[src/rtl/ev_indic_mc.sv]
// Purpose : multi-channel event indicator; each detected src_ev event becomes a
//           dst_ev window counted in dst_clk transitions, so a slow domain sees it.
// Latency : trigger -> busy next src_clk edge; dst_ev after STRETCH-1 counted dst_clk
//           transitions (each seen SYNC src_clk edges after capture). No backpressure:
//           events during a window queue in a saturating counter; overflow is sticky.
// Ports   : src_clk/src_rstz  clock, async active-low reset
//           dst_clk           destination clock, sampled as data
//           src_ev[NCH]       event inputs
//           mode[2*NCH]       per channel {00 rise, 01 fall, 10 both, 11 level-high}
//           en[NCH]           channel enable (low also flushes pending events)
//           ovf_clr[NCH]      clear sticky overflow (a same-cycle set wins)
//           dst_ev[NCH]       stretched indication, busy[NCH] window in progress,
//           ovf[NCH]          sticky pending-queue overflow

module ev_indic_mc #(
   parameter int NCH     = 4,
   parameter int STRETCH = 8,
   parameter int PCNT_W  = 3,
   parameter int SYNC    = 2
) (
   input  logic             src_clk,
   input  logic             src_rstz,
   input  logic             dst_clk,
   input  logic [NCH-1:0]   src_ev,
   input  logic [2*NCH-1:0] mode,
   input  logic [NCH-1:0]   en,
   input  logic [NCH-1:0]   ovf_clr,
   output logic [NCH-1:0]   dst_ev,
   output logic [NCH-1:0]   busy,
   output logic [NCH-1:0]   ovf
);

   localparam int CNT_W = $clog2(2 * STRETCH);

   localparam logic [CNT_W-1:0]  CNT_ONE  = CNT_W'(1);
   localparam logic [CNT_W-1:0]  CNT_LAST = CNT_W'(2 * STRETCH - 1);
   localparam logic [PCNT_W-1:0] PEND_ONE = PCNT_W'(1);
   localparam logic [PCNT_W-1:0] PEND_MAX = '1;

   localparam logic [1:0] MODE_RISE  = 2'b00;
   localparam logic [1:0] MODE_FALL  = 2'b01;
   localparam logic [1:0] MODE_BOTH  = 2'b10;
   localparam logic [1:0] MODE_LEVEL = 2'b11;

   // ------------------------------------------------------------------
   // Shared dst_clk sampler. s_q[0] is the raw capture; the compare of the
   // two oldest stages means a transition captured at edge e is counted at
   // edge e+SYNC, and both rising and falling dst_clk transitions count.
   // ------------------------------------------------------------------
   logic [SYNC:0] s_q;
   logic [SYNC:0] s_d;
   logic          dst_edge;

   always_comb begin
      s_d = {s_q[SYNC-1:0], dst_clk};
   end

   assign dst_edge = s_q[SYNC] ^ s_q[SYNC-1];

   always_ff @(posedge src_clk or negedge src_rstz) begin
      if (!src_rstz) begin
         s_q <= '0;
      end else begin
         s_q <= s_d;
      end
   end

   // ------------------------------------------------------------------
   // Per-channel trigger, window counter, pending queue and overflow flag.
   // cnt_q == 0 is idle; 1..2*STRETCH-1 is a window. The MSB of cnt_q is
   // the dst_ev output, so the low phase lasts STRETCH-1 transitions and the
   // high phase STRETCH transitions.
   // ------------------------------------------------------------------
   for (genvar i = 0; i < NCH; i++) begin : g_ch
      logic              d_ev_q;
      logic              d_ev_d;
      logic [CNT_W-1:0]  cnt_q;
      logic [CNT_W-1:0]  cnt_d;
      logic [PCNT_W-1:0] pend_q;
      logic [PCNT_W-1:0] pend_d;
      logic              ovf_q;
      logic              ovf_d;

      logic [1:0]        ch_mode;
      logic              idle;
      logic              wrap;
      logic              trg_raw;
      logic              trg;
      logic              ovf_set;

      assign ch_mode = mode[2*i +: 2];
      assign idle    = (cnt_q == '0);
      // Last counted transition of the window.
      assign wrap    = !idle && dst_edge && (cnt_q == CNT_LAST);

      always_comb begin
         case (ch_mode)
            MODE_RISE:  trg_raw = src_ev[i] & ~d_ev_q;
            MODE_FALL:  trg_raw = ~src_ev[i] & d_ev_q;
            MODE_BOTH:  trg_raw = src_ev[i] ^ d_ev_q;
            MODE_LEVEL: trg_raw = src_ev[i] & idle;
            default:    trg_raw = 1'b0;
         endcase
      end

      assign trg = trg_raw & en[i];

      // The edge history tracks src_ev even while disabled, so re-enabling
      // does not fire on a stale level.
      always_comb begin
         d_ev_d = src_ev[i];
      end

      always_comb begin
         cnt_d   = cnt_q;
         pend_d  = pend_q;
         ovf_set = 1'b0;

         if (idle) begin
            if (trg) begin
               cnt_d = CNT_ONE;
            end
         end else if (wrap) begin
            // A queued event restarts immediately; a trigger landing on this
            // same cycle takes the freed slot, so the queue depth is unchanged.
            // Level-mode triggers cannot occur here (they need idle), so level
            // mode always passes through one idle cycle between windows.
            if (pend_q != '0) begin
               cnt_d = CNT_ONE;
               if (!trg) begin
                  pend_d = pend_q - PEND_ONE;
               end
            end else if (trg) begin
               cnt_d = CNT_ONE;
            end else begin
               cnt_d = '0;
            end
         end else begin
            if (dst_edge) begin
               cnt_d = cnt_q + CNT_ONE;
            end
            if (trg) begin
               if (pend_q == PEND_MAX) begin
                  ovf_set = 1'b1;
               end else begin
                  pend_d = pend_q + PEND_ONE;
               end
            end
         end

         // Disabling flushes the queue; the window in flight still completes.
         if (!en[i]) begin
            pend_d = '0;
         end

         // Set has priority over a coincident clear.
         ovf_d = ovf_set | (ovf_q & ~ovf_clr[i]);
      end

      always_ff @(posedge src_clk or negedge src_rstz) begin
         if (!src_rstz) begin
            d_ev_q <= 1'b0;
            cnt_q  <= '0;
            pend_q <= '0;
            ovf_q  <= 1'b0;
         end else begin
            d_ev_q <= d_ev_d;
            cnt_q  <= cnt_d;
            pend_q <= pend_d;
            ovf_q  <= ovf_d;
         end
      end

      assign dst_ev[i] = cnt_q[CNT_W-1];
      assign busy[i]   = |cnt_q;
      assign ovf[i]    = ovf_q;
   end

endmodule

[config.mk]
export PLATFORM = ihp-sg13g2
export DESIGN_NAME = ev_indic_mc
export DESIGN_NICKNAME = d
export VERILOG_FILES = /design/src/rtl/ev_indic_mc.sv
export SDC_FILE = /design/constraint.sdc
export NUM_CORES = 1
export LEC_CHECK = 0
export BUFFER_PORTS_ARGS = -buffer_cell sg13g2_buf_2
export CAP_MARGIN = 30
export CELL_PAD_IN_SITES_DETAIL_PLACEMENT = 0
export CELL_PAD_IN_SITES_GLOBAL_PLACEMENT = 1
export CORE_MARGIN = 20
export CORE_UTILIZATION = 45
export CTS_CLUSTER_DIAMETER = 40
export CTS_CLUSTER_SIZE = 8
export DETAILED_ROUTE_END_ITERATION = 10
export GPL_TIMING_DRIVEN = 0
export PLACE_DENSITY = 0.77
export SYNTH_ARGS = -nofsm -noshare
export SYNTH_HDL_FRONTEND = slang
export SYNTH_SLANG_ARGS = --single-unit
[constraint.sdc]
create_clock -name src_clk -period 1.9 [get_ports src_clk]
set_clock_uncertainty 0.15 [all_clocks]
set_input_delay 0.19 -clock src_clk [delete_from_list [all_inputs] [get_ports src_clk]]
set_output_delay 0.19 -clock src_clk [all_outputs]
set_load 0.005 [all_outputs]
[ihp-sg13g2_excerpts/config.mk]
# Some lines of ihp-sg13g2/config.mk
# The design's config.mk overrides what is set with ?=.
export DONT_USE_CELLS += \
sg13g2_lgcp_1 \
sg13g2_sighold \
sg13g2_slgcp_1 \
sg13g2_dfrbp_2
export CORE_MARGIN ?= 17.5
export PLACE_DENSITY ?= 0.65
export MIN_ROUTING_LAYER    ?= Metal2
export MAX_ROUTING_LAYER    ?= Metal5
[ihp-sg13g2_excerpts/tech.lef]
# Some lines of ihp-sg13g2/lef/sg13g2_tech.lef
LAYER Metal1
  TYPE ROUTING ;
  DIRECTION HORIZONTAL ;
  PITCH 0.42 ;
  WIDTH 0.16 ;
END Metal1
LAYER Metal2
  TYPE ROUTING ;
  DIRECTION VERTICAL ;
  PITCH 0.48 ;
  WIDTH 0.20 ;
END Metal2
LAYER Metal3
  TYPE ROUTING ;
  DIRECTION HORIZONTAL ;
  PITCH 0.42 ;
  WIDTH 0.20 ;
END Metal3
LAYER Metal4
  TYPE ROUTING ;
  DIRECTION VERTICAL ;
  PITCH 0.48 ;
  WIDTH 0.20 ;
END Metal4
LAYER Metal5
  TYPE ROUTING ;
  DIRECTION HORIZONTAL ;
  PITCH 0.42 ;
  WIDTH 0.20 ;
END Metal5
# Some lines of ihp-sg13g2/lef/sg13g2_stdcell.lef
SITE CoreSite
  CLASS CORE ;
  SIZE 0.48 BY 3.78 ;
END CoreSite
[ihp-sg13g2_excerpts/setRC.tcl]
# Some lines of ihp-sg13g2/setRC.tcl
# kohm/um and pF/um, for estimates until the routed wires are extracted.
set_layer_rc -layer Metal2 -resistance 2.53519E-03 -capacitance 1.69121E-04
set_layer_rc -layer Metal3 -resistance 1.54329E-03 -capacitance 1.82832E-04
set_layer_rc -layer Metal4 -resistance 6.31424E-04 -capacitance 1.66454E-04
set_layer_rc -layer Metal5 -resistance 6.84051E-04 -capacitance 8.57431E-05
set_wire_rc -signal -resistance 2.07259E-03 -capacitance 1.73072E-04
set_wire_rc -clock -resistance 2.48603E-03 -capacitance 1.44812E-04
[ihp-sg13g2_excerpts/cells.lib]
/* Excerpt of the cell library that the flow read, with its values unchanged. Cells: for some kinds
   of gate, the type with the most total area after synthesis (run 1). It also covers part of the
   worst setup path after layout (run 1). Some of that path's arcs have their delay table, in full.
   Other cells, attributes and tables are omitted. */
/* ihp-sg13g2/lib/sg13g2_stdcell_typ_1p20V_25C.lib */
library (sg13g2_stdcell_typ_1p20V_25C) {
  delay_model : table_lookup;
  capacitive_load_unit (1,pf);
  leakage_power_unit : "1pW";
  time_unit : "1ns";
  voltage_unit : "1V";
  nom_temperature : 25;
  nom_voltage : 1.2;
  operating_conditions (sg13g2_stdcell_typ_1p20V_25C) {
    process : 1;
    temperature : 25;
    voltage : 1.2;
  }
  lu_table_template (TIMING_DELAY_7x7ds1) {
    variable_1 : input_net_transition;
    variable_2 : total_output_net_capacitance;
  }
  cell (sg13g2_a21oi_1) {
    area : 9.072;
    cell_leakage_power : 114.477;
    pin (Y) {
      direction : "output";
      function : "!((A1*A2)+B1)";
    }
    pin (A1) {
      direction : "input";
      capacitance : 0.00301392;
    }
    pin (A2) {
      direction : "input";
      capacitance : 0.00304949;
    }
    pin (B1) {
      direction : "input";
      capacitance : 0.00287829;
    }
  }
  cell (sg13g2_buf_1) {
    area : 7.2576;
    pin (X) {
      direction : "output";
      function : "A";
      timing () {
        related_pin : "A";
        timing_sense : positive_unate;
        timing_type : combinational;
        cell_rise (TIMING_DELAY_7x7ds1) {
          index_1 ("0.0186, 0.0966, 0.174, 0.3294, 0.6408, 1.263, 2.5074");
          index_2 ("0.001, 0.0234, 0.039, 0.0648, 0.108, 0.18, 0.3");
          values ( \
            "0.0497009, 0.115315, 0.158891, 0.230819, 0.350969, 0.551218, 0.884669", \
            "0.0829743, 0.149228, 0.192875, 0.26469, 0.385024, 0.585176, 0.91895", \
            "0.103788, 0.170779, 0.214343, 0.286279, 0.406452, 0.606907, 0.940268", \
            "0.132908, 0.202704, 0.246186, 0.317797, 0.437829, 0.63809, 0.971759", \
            "0.172056, 0.249008, 0.292117, 0.363637, 0.483223, 0.683356, 1.01661", \
            "0.224761, 0.315172, 0.358203, 0.429152, 0.5489, 0.747993, 1.08054", \
            "0.295565, 0.406667, 0.45348, 0.525325, 0.64542, 0.845755, 1.1786" \
          );
        }
      }
    }
    pin (A) {
      direction : "input";
      capacitance : 0.00226339;
    }
  }
  cell (sg13g2_dfrbpq_1) {
    area : 48.9888;
    cell_leakage_power : 510.516;
    pin (Q) {
      direction : "output";
      function : "IQ";
      timing () {
        related_pin : "CLK";
        timing_sense : non_unate;
        timing_type : rising_edge;
        cell_rise (TIMING_DELAY_7x7ds1) {
          index_1 ("0.0186, 0.0966, 0.174, 0.3294, 0.6408, 1.263, 2.5074");
          index_2 ("0.001, 0.0234, 0.039, 0.0648, 0.108, 0.18, 0.3");
          values ( \
            "0.156312, 0.221556, 0.264872, 0.336742, 0.456284, 0.655461, 0.98727", \
            "0.193883, 0.259702, 0.303134, 0.374646, 0.494267, 0.693571, 1.02603", \
            "0.219552, 0.28525, 0.328671, 0.400172, 0.519756, 0.718981, 1.05283", \
            "0.258003, 0.323679, 0.367198, 0.438686, 0.558207, 0.75734, 1.0894", \
            "0.313349, 0.378983, 0.422406, 0.494019, 0.613563, 0.812697, 1.14462", \
            "0.389671, 0.455303, 0.498808, 0.570266, 0.689911, 0.889149, 1.22102", \
            "0.492522, 0.55849, 0.601935, 0.673454, 0.793027, 0.992345, 1.32417" \
          );
        }
      }
    }
    pin (CLK) {
      direction : "input";
      capacitance : 0.00276968;
    }
    pin (D) {
      direction : "input";
      capacitance : 0.00141962;
    }
    pin (RESET_B) {
      direction : "input";
      capacitance : 0.00508666;
    }
    ff (IQ,IQN) {
      clear : "RESET_B'";
      clocked_on : "CLK";
      next_state : "D";
    }
  }
  cell (sg13g2_nand4_1) {
    area : 10.8864;
    cell_leakage_power : 91.5718;
    pin (Y) {
      direction : "output";
      function : "!(A*B*C*D)";
    }
    pin (A) {
      direction : "input";
      capacitance : 0.00287103;
    }
    pin (B) {
      direction : "input";
      capacitance : 0.00301034;
    }
    pin (C) {
      direction : "input";
      capacitance : 0.00302907;
    }
    pin (D) {
      direction : "input";
      capacitance : 0.00299934;
    }
  }
  cell (sg13g2_nor2_1) {
    area : 7.2576;
    cell_leakage_power : 82.9235;
    pin (Y) {
      direction : "output";
      function : "!(A+B)";
    }
    pin (A) {
      direction : "input";
      capacitance : 0.00304068;
    }
    pin (B) {
      direction : "input";
      capacitance : 0.00291906;
    }
  }
  cell (sg13g2_xnor2_1) {
    area : 14.5152;
    cell_leakage_power : 194.767;
    pin (Y) {
      direction : "output";
      function : "!(A^B)";
    }
    pin (A) {
      direction : "input";
      capacitance : 0.00562179;
    }
    pin (B) {
      direction : "input";
      capacitance : 0.00508831;
    }
  }
}
## Yosys cells after proc, flatten, opt, wreduce, memory -nomap -nowiden

Cells that the tools add are included.

- Register bits after elaboration: 39
- Bits in latches: 0
- RAM bits: 0
- ROM bits: 0
- Input port bits: 23
- Output and inout port bits: 12
- Word-level logic and storage cells: 226
- Memories kept: 0

- Add/subtract/negate cells: 12
- Multipliers: 0
- Divide/modulo/power cells: 0
- Order comparisons: 0
- Equal/unequal tests: 44
- Shift operators: 0
- Multiplexer cells: 72
- Bitwise operators: 41
- Reduce and logical (&&, ||, !) cells: 40

Operators with widths:

| cell | number |
|---|---|
| two-way mux 3 bit | 28 |
| two-way mux 4 bit | 16 |
| two-way mux 1 bit | 24 |
| inequality test 3 bit (second input constant) | 8 |
| nonzero test 3 bit | 8 |
| bitwise AND 1 bit | 20 |
| AND reduction 5 bit | 4 |
| adder 4 x 1 -> 4 bit (second input constant) | 4 |
| == test 2 bit (second input constant) | 8 |
| == test 4 bit (second input constant) | 4 |
| logical NOT 4 bit | 4 |
| case mux 1 bit (4 select lines) | 4 |
| OR reduction 4 bit | 4 |
| adder 3 x 1 -> 3 bit (second input constant) | 4 |
| == test 3 bit (second input constant) | 4 |
| inequality test 3 x 1 -> 1 bit (second input constant) | 4 |
| inequality test 3 x 2 -> 1 bit (second input constant) | 4 |
| NOT 1 bit | 12 |
| subtractor 3 x 1 -> 3 bit (second input constant) | 4 |
| == test 2 x 1 -> 1 bit (second input constant) | 4 |
| logical AND 1 bit | 8 |
| logical NOT 2 bit | 4 |
| inequality test 2 x 1 -> 1 bit (second input constant) | 4 |
| inequality test 2 bit (second input constant) | 4 |
| other kinds (4) | 17 |

## Depth between registers and ports, before layout

Gate-level depths: netlist (run 1).

- Word-level depth: 9
- Gate-level depth with buffers: 7
- Depth with buffers taken out: 6

## Least setup slack after synthesis (run 1)

Ideal clock, no wire load.

- Path type: register to register
- From: register s_q[2]
- To: register g_ch[0].pend_q[1]
- Library setup time: 0.134 ns
- Arrival: 1.120 ns
- Path slack: 0.496 ns
- Stages on the path, launching flop included: 8
- Path buffers: 1
- Path through: dfrbpq_1 xor2_1 buf_8 nand4_1 nor2_2 and4_1 nor3_1 nor4_2

- Longest elaborated chain between the ends: 6
- Elaborated cells on any way between the ends: 11
- Classes of those cells: eq/ne (4); mux (3); bitwise (1); reduce/logical (3)

RTL lines:

| element | RTL line | source |
|---|---|---|
| start: declaration | 50 | `logic [SYNC:0] s_q;` |
| start signal: assignment | 62 | `s_q <= '0;` |
| start signal: assignment | 64 | `s_q <= s_d;` |
| XOR 1 bit * | 58 | `assign dst_edge = s_q[SYNC] ^ s_q[SYNC-1];` |
| logical AND 1 bit * (2 in a row) | 94 | `assign wrap = !idle && dst_edge && (cnt_q == CNT_LAST);` |
| two-way mux 3 bit | 123 | `end else if (wrap) begin` |
| two-way mux 3 bit | 119 | `if (idle) begin` |
| two-way mux 3 bit | 152 | `if (!en[i]) begin` |
| end signal: assignment | 169 | `pend_q <= pend_d;` |
| end: declaration | 79 | `logic [PCNT_W-1:0] pend_q;` |

Mark *: on every way between the ends. The rest lies on a longest branch, timed or not. The select of a mux whose other input is x is not followed.
A chain may end at the register's enable or synchronous reset.

## Worst setup path in the final report (run 1)

- From: register s_q[1]
- To: register g_ch[0].pend_q[1]

Same word-level chain as after synthesis.

## Cells and area after synthesis (run 1), for the excerpt's cell types

Instances and area:

| cell | number | area (sq um) |
|---|---|---|
| dfrbpq_1 | 39 | 1910.6 |
| nor2_1 | 22 | 159.7 |
| xnor2_1 | 11 | 159.7 |
| nand4_1 | 14 | 152.4 |
| a21oi_1 | 15 | 136.1 |
| buf_1 | 10 | 72.6 |
| other types (24) | 144 | 1431.4 |
| all cells | 255 | 4022.4 |

## Cell delays on the worst setup path of the routed design (run 1)

Extracted parasitics: loads include the wires, and delays are computed at the effective capacitance, not at the whole load.

- Path type: register to register
- Launch clock arrival: 0.2184 ns

Arc by arc:

| cell | arc | edge in and out | input wire delay (ns) | slew at the input (ns) | fanout | load (pF) | cell delay (ns) | arrival at the output (ns) |
|---|---|---|---|---|---|---|---|---|
| dfrbpq_1 | CLK -> Q | rise -> rise | 0.0000 | 0.0390 | 3 | 0.0148 | 0.2062 | 0.4247 |
| xor2_1 | B -> X | rise -> rise | 0.0002 | 0.0683 | 3 | 0.0197 | 0.2031 | 0.6279 |
| buf_8 | A -> X | rise -> rise | 0.0002 | 0.1852 | 3 | 0.0097 | 0.1244 | 0.7525 |
| buf_1 | A -> X | rise -> rise | 0.0001 | 0.0268 | 8 | 0.0396 | 0.1639 | 0.9164 |
| nand4_1 | D -> Y | rise -> fall | 0.0001 | 0.1664 | 2 | 0.0128 | 0.2230 | 1.1396 |
| nor2_2 | B -> Y | fall -> rise | 0.0001 | 0.1742 | 6 | 0.0269 | 0.1729 | 1.3126 |
| and4_1 | D -> X | rise -> rise | 0.0003 | 0.1450 | 1 | 0.0045 | 0.1936 | 1.5065 |
| nor3_1 | C -> Y | rise -> fall | 0.0000 | 0.0462 | 1 | 0.0075 | 0.0487 | 1.5553 |
| nor4_2 | B -> Y | fall -> rise | 0.0001 | 0.0640 | 1 | 0.0022 | 0.1286 | 1.6839 |

- Arrival: 1.6840 ns
- Required time: 1.8416 ns
- Path slack: 0.1576 ns

==> results of run 1 <==
-- flip-flops by register name, indices dropped and copies added (netlist names) --
signal / cells
g_ch.d_ev_q: 4
g_ch.pend_q: 12
g_ch.cnt_q: 16
s_q: 3
g_ch.ovf_q: 4
-- kinds of logic (layout without fill, tap and decap cells) --
family / after synthesis / in the layout / share of synthesized area (%)
and+or+nand+nor: 121 / 121 / 28.60
DFF: 39 / 39 / 47.50
AOI/OAI and AO/OA: 37 / 37 / 8.974
buffers and inverters: 33 / 93 / 5.368
xor gates and xnor gates: 19 / 19 / 6.856
muxes: 6 / 6 / 2.706
-- layer usage --
metal / track usage, % / vias to the layer above
Metal5: 0 / -
Metal3: 8.094 / 19
Metal2: 13.40 / 814
Metal4: 0 / 0
Metal1: - / 1029
-- report_power, final --
group          switching (uW)  internal, uW
combinational             236           270
sequential                144          1400
clock                     183           175
-- worst paths after layout --
kind,startpoint,end,cells after the start
setup / recovery,s_q[1]$_DFF_PN0_,g_ch[0].pend_q[1]$_DFFE_PN0P_,8
hold / removal,ovf_clr[3],g_ch[3].ovf_q$_DFF_PN0_,3
setup reg to reg,s_q[1]$_DFF_PN0_,g_ch[0].pend_q[1]$_DFFE_PN0P_,8
hold reg to reg,s_q[0]$_DFF_PN0_,s_q[1]$_DFF_PN0_,0
max in group asynchronous,src_rstz,g_ch[0].cnt_q[3]$_DFFE_PN0P_,3
min in group asynchronous,src_rstz,g_ch[3].pend_q[0]$_DFFE_PN0P_,2
-- metrics by stage --
| stage | utilization, % | hold slack [ns] | instance area [um^2] |
|---|---|---|---|
| CTS | 54.66 | 0.006762 | 4665 |
| global placement | 50.74 | 0.03423 | 4331 |
| finish | 54.66 | 0.01270 | 4665 |
| detailed placement | 51.34 | 0.03564 | 4382 |
| global route | 54.66 | 0.01904 | 4665 |
| floorplan | - | 0.03358 | 4023 |
-- placed cells by master (no fill, tap or decap), types with 2 or more instances in the layout --
master / Yosys / final
dfrbpq_1: 39 / 39
buf_2: 0 / 34
inv_1: 22 / 23
nor2_1: 22 / 22
buf_1: 10 / 17
a21oi_1: 15 / 15
nand2_1: 15 / 15
nand4_1: 14 / 14
o21ai_1: 14 / 14
nor3_1: 14 / 14
nand2b_1: 12 / 12
and2_1: 11 / 11
nand3_1: 11 / 11
xnor2_1: 11 / 11
buf_4: 0 / 9
dlygate4sd3_1: 0 / 9
xor2_1: 8 / 8
mux2_1: 6 / 6
nor4_1: 5 / 5
a21o_1: 4 / 4
or3_1: 4 / 4
and4_1: 3 / 3
a22oi_1: 3 / 3
nor4_2: 2 / 2
or3_2: 2 / 2
-- synthesized netlist by cell type, drive strengths merged (7+ instances only) --
cell type  instances
and2              11
nor3              15
buf               11
nor2              23
inv               22
xnor2             11
nand4             14
o21ai             14
a21oi             15
nand3             11
dfrbpq            39
nand2b            12
xor2               8
nor4               7
nand2             15
-- cell type report --
cell class                      instances  area share [%]
Sequential cell                        39           40.96
Timing Repair Buffer                   50           10.85
Clock buffer                            9           2.800
Buffer                                 11           2.061
Multi-Input combinational cell        183           40.65
Inverter                               22           2.567
Clock inverter                          1          0.1167
-- worst reg2reg max path, stage delays in order (launching register included) --
cell,delay (ns)
dfrbpq_1,0.21
xor2_1,0.20
buf_8,0.12
buf_1,0.16
nand4_1,0.22
nor2_2,0.17
and4_1,0.19
nor3_1,0.05
nor4_2,0.13
==> flow_summary.yaml, run 1 <==
clocking:
  hold_buffers: 9
  cts_htree_levels: 3
  clock-sinks: 39
  clock_latency_ns: 0.22
  numCtsBuffers: 9
  clockBufferDepth: 2
  cts_root_buffer: "buf_4"
  cts_tree: "done"
  cts_resized: 0
  cts_setup_buffers: 0
  cts.clk_slew.worst_paths_ns: 0.04
detailed_routing:
  drtPass1Iterations: 4
  drt-metal2-wl_um: 3527
  wl_metal3_um: 2818
  num_vias: 1862
  top_layer_used: "Metal4"
  routed_wl_um: 6428
  ant_nets: 0
  wl_metal4_um: 82
  wl_per_cell_um: 20.41
  drtIter0Drc: 68
  drc: 0
  viasPerCell: 5.911
power_and_ir_drop:
  leakage_uw: 0.2645
  ir_drop_uv: 3985
  powerDensity_nw_per_um2: 516.1
  total_power_uw: 2408
finish:
  fillCellCount: 480
  area_delta_synth_final_pct: 15.97
  diodes: 0
  multi_input_area_um2: 1896
  seq_area_um2: 1911
  drive_gt1_share_pct: 15.87
  final_nets: 339
  fin_cells: 315
critical_path:
  cp_top_family: "simple AND/OR/NAND/NOR gates"
  cp_slowest_cell: "nand4_1"
  slowest_delay_ns: 0.22
  crit_arrival_ns: 1.68
  critPathLaunchType: "flop"
  cp.required_ns: 1.84
  worst-path-buf-inv: 2
  worstPathMaxFanout: 8
  endpoint_kind: "flop"
  path_class: "reg2reg"
  crit_path_cell_trace: "xor2_1 > buf_8 > buf_1 > nand4_1 > nor2_2 > and4_1 > nor3_1 > nor4_2"
  rrSetupSlack_ns: 0.16
synth:
  synth_top_area_share_pct: 47.50
  syn_area_per_cell_um2: 15.77
  yosys_warnings: 1
  ys.flop_type: "dfrbpq_1"
  synthCells: 255
  ys_ff_latch: 39
  yosysTopAreaCell: "dfrbpq_1"
  ys_types: 30
  seq_area_frac_synth_pct: 47.50
  synth_area_um2: 4023
  synthTopCellsByArea: "dfrbpq_1, nor2_1, xnor2_1"
  synth_fp_nets: 278
sta:
  drv_fanout: 0
  fin_ws_ns: 0.1577
  fin_crit_ns: 1.742
  setup_viol: 0
  rsz0062_at_grt: "no"
  fin_tns_setup_ns: 0
  worst_pin_slew_ns: 0.4269
  min_period_over_period_pct: 91.70
  drv_slew: 0
  max_freq_ghz: 0.5739
  relSlewSlack_pct: 82.98
  hold_viol: 0
placed_design:
  numPortBuffers: 34
  gp_congestion: 0.4705
  dpl.hpwl_um: 4806
  placed_cells: 296
  post-place-ws_ns: 0.1658
floorplan:
  pin_count: 35
  well_tap_count: 0
  fp.dieH_um: 134.5
  die_x_um: 134.5
  die-area_um2: 18100
  std_cell_rows: 24
  floorplan.initialDensity_pct: 47.13
  core-area_um2: 8535
flow_run:
  drv_cap: 0
min_path:
  hold_path_class: "in2reg"
grt:
  grt_max_degree: 9
  grt_use_total_pct: 5.208
  grt_first_pass_wirelength_um: 10670
  antenna_found_initial: 0
  grt_pass1_vias: 1857
  grt.overflow.total: 0
run_status:
  run_status: "completed"
(Power assumes the default switching activity.)
==> run 2, diff against run 1 <==
Settings changed: CORE_MARGIN 20 to default.
==> run 2 against run 1 <==
First-iteration DRC count up 28%; worst hold slack better by 0.021 ns; critical endpoint unchanged; sequential cell count unchanged; non-clock buffer count up 1; wire length up 0.26%; combinational power about the same; clock-buffer cell count unchanged; fmax down 0.31%.
==> flow_summary.yaml, run 2 (synthesis results as in run 1) <==
clocking:
  clock-sinks: 39
  cts_root_buffer: "buf_4"
  cts_htree_levels: 3
  clockBufferDepth: 2
  cts.clk_slew.worst_paths_ns: 0.04
  numCtsBuffers: 9
  cts_resized: 0
  clock_latency_ns: 0.23
  cts_tree: "done"
sta:
  hold_viol: 0
  max_freq_ghz: 0.5722
  drv_fanout: 0
  rsz0062_at_grt: "no"
  holdWs_ns: 0.03397
  fin_crit_ns: 1.748
  fin_tns_setup_ns: 0
  worst_pin_slew_ns: 0.4867
  drv_slew: 0
  relSlewSlack_pct: 80.59
  setup_viol: 0
  min_period_over_period_pct: 91.99
  fin_ws_ns: 0.1523
floorplan:
  floorplan.initialDensity_pct: 47.13
  std_cell_rows: 24
  fp.dieH_um: 129.5
  core-area_um2: 8535
  die_x_um: 129.5
  well_tap_count: 0
  die-area_um2: 16780
  pin_count: 35
placed_design:
  numPortBuffers: 34
  gp_congestion: 0.4550
  dpl.hpwl_um: 4842
  placed_cells: 296
  post-place-ws_ns: 0.1479
power_and_ir_drop:
  ir_drop_uv: 7526
  leakage_uw: 0.2653
  total_power_uw: 2421
  powerDensity_nw_per_um2: 517.1
  netSwitchingFraction_pct: 23.76
  p_clk_share_pct: 15.1
  power.internal_uw: 1845
  power_frac_comb_pct: 21.0
  power_frac_seq_pct: 63.9
  power_switching_uw: 575.0
flow_run:
  drv_cap: 0
finish:
  drive_gt1_share_pct: 15.82
  largest_reg_flops: 16
  final_nets: 340
  area_delta_synth_final_pct: 16.37
  top_regs: "g_ch.cnt_q (16), g_ch.pend_q (12)"
  multi_input_area_um2: 1896
  final_cell_mix: "dfrbpq_1, buf_2, inv_1"
  fillCellCount: 481
  regMostFlops: "g_ch.cnt_q"
  seq_area_um2: 1911
  fin_cells: 316
  diodes: 0
  final_common_cell: "dfrbpq_1"
detailed_routing:
  routed_wl_um: 6445
  ant_nets: 0
  drc: 0
  drtIter0Drc: 87
  drtPass1Iterations: 4
  viasPerCell: 5.870
  num_vias: 1855
  wl_per_cell_um: 20.40
  wl_metal3_um: 2897
  wl_metal4_um: 110
  top_layer_used: "Metal4"
  drt-metal2-wl_um: 3437
critical_path:
  critPathLaunchType: "flop"
  crit_arrival_ns: 1.69
  rr_startpoint: "s_q[1]$_DFF_PN0_"
  worstPathMaxFanout: 8
  startpoint: "s_q[1]$_DFF_PN0_"
  endpoint_kind: "flop"
  path_class: "reg2reg"
  cp.required_ns: 1.84
grt:
  grt_use_total_pct: 5.665
  antenna_found_initial: 0
  grt_first_pass_wirelength_um: 10580
  grt.overflow.total: 0
  grt_pass1_vias: 1907
  grt_max_degree: 9
min_path:
  hold_path_class: "in2reg"
  hold_start: "en[2]"
run_status:
  run_status: "completed"
==> run 2: cell types whose count changed in the layout (fill, tap and decap cells not counted), sizes merged <==
cell,delta
dlygate4sd3,+1
==> run 2: power groups by stage <==
stage | sequential (uW) | combinational, uW | clock (uW)
floorplan | 1520 | 362 | 0
global placement | 1560 | 494 | 0
detailed placement | 1560 | 501 | 0
CTS | 1550 | 516 | 376
global route | 1570 | 576 | 407
finish | 1550 | 509 | 365
==> run 2: per-layer routing <==
layer,GRT usage (%),up-vias
Metal1,-,1030
Metal2,13.64,808
Metal3,9.482,17
Metal4,0,0
Metal5,0,-
==> run 2: area by class of cell <==
| type | instances | share of cell area [%] |
|---|---|---|
| Clock inverter | 1 | 0.1163 |
| Multi-Input combinational cell | 183 | 40.50 |
| Sequential cell | 39 | 40.81 |
| Clock buffer | 9 | 2.791 |
| Timing Repair Buffer | 51 | 11.16 |
| Buffer | 11 | 2.054 |
| Inverter | 22 | 2.558 |
==> run 2: through the flow <==
| step | cell area, um^2 | util, % |
|---|---|---|
| finish | 4681 | 54.85 |
| floorplan | 4023 | - |
| detailed placement | 4382 | 51.34 |
| CTS | 4681 | 54.85 |
| global placement | 4331 | 50.74 |
| global route | 4681 | 54.85 |
==> run 2: critical path: stages, from the launching register on <==
cell      delay [ns]
dfrbpq_1        0.21
xor2_1          0.21
buf_8           0.13
buf_1           0.16
nand4_1         0.22
nor2_2          0.17
and4_1          0.19
nor3_1          0.05
nor4_2          0.14
==> run 2: path summary, 6_finish.rpt <==
path	end	slack, ns	cells after the start
worst max-delay path	g_ch[0].pend_q[1]$_DFFE_PN0P_	0.15	8
worst min-delay path	g_ch[2].pend_q[0]$_DFFE_PN0P_	0.03	3
worst max register to register	g_ch[0].pend_q[1]$_DFFE_PN0P_	0.15	8
worst min register to register	s_q[1]$_DFF_PN0_	0.05	0
max in group asynchronous	g_ch[0].ovf_q$_DFF_PN0_	0.89	4
min in group asynchronous	g_ch[3].pend_q[0]$_DFFE_PN0P_	0.17	2
==> run 2: timing repair <==
item / CTS / global route
hold endpoints to repair: 10 / 0
setup buffers: 0 / 0
hold buffers: 10 / 0
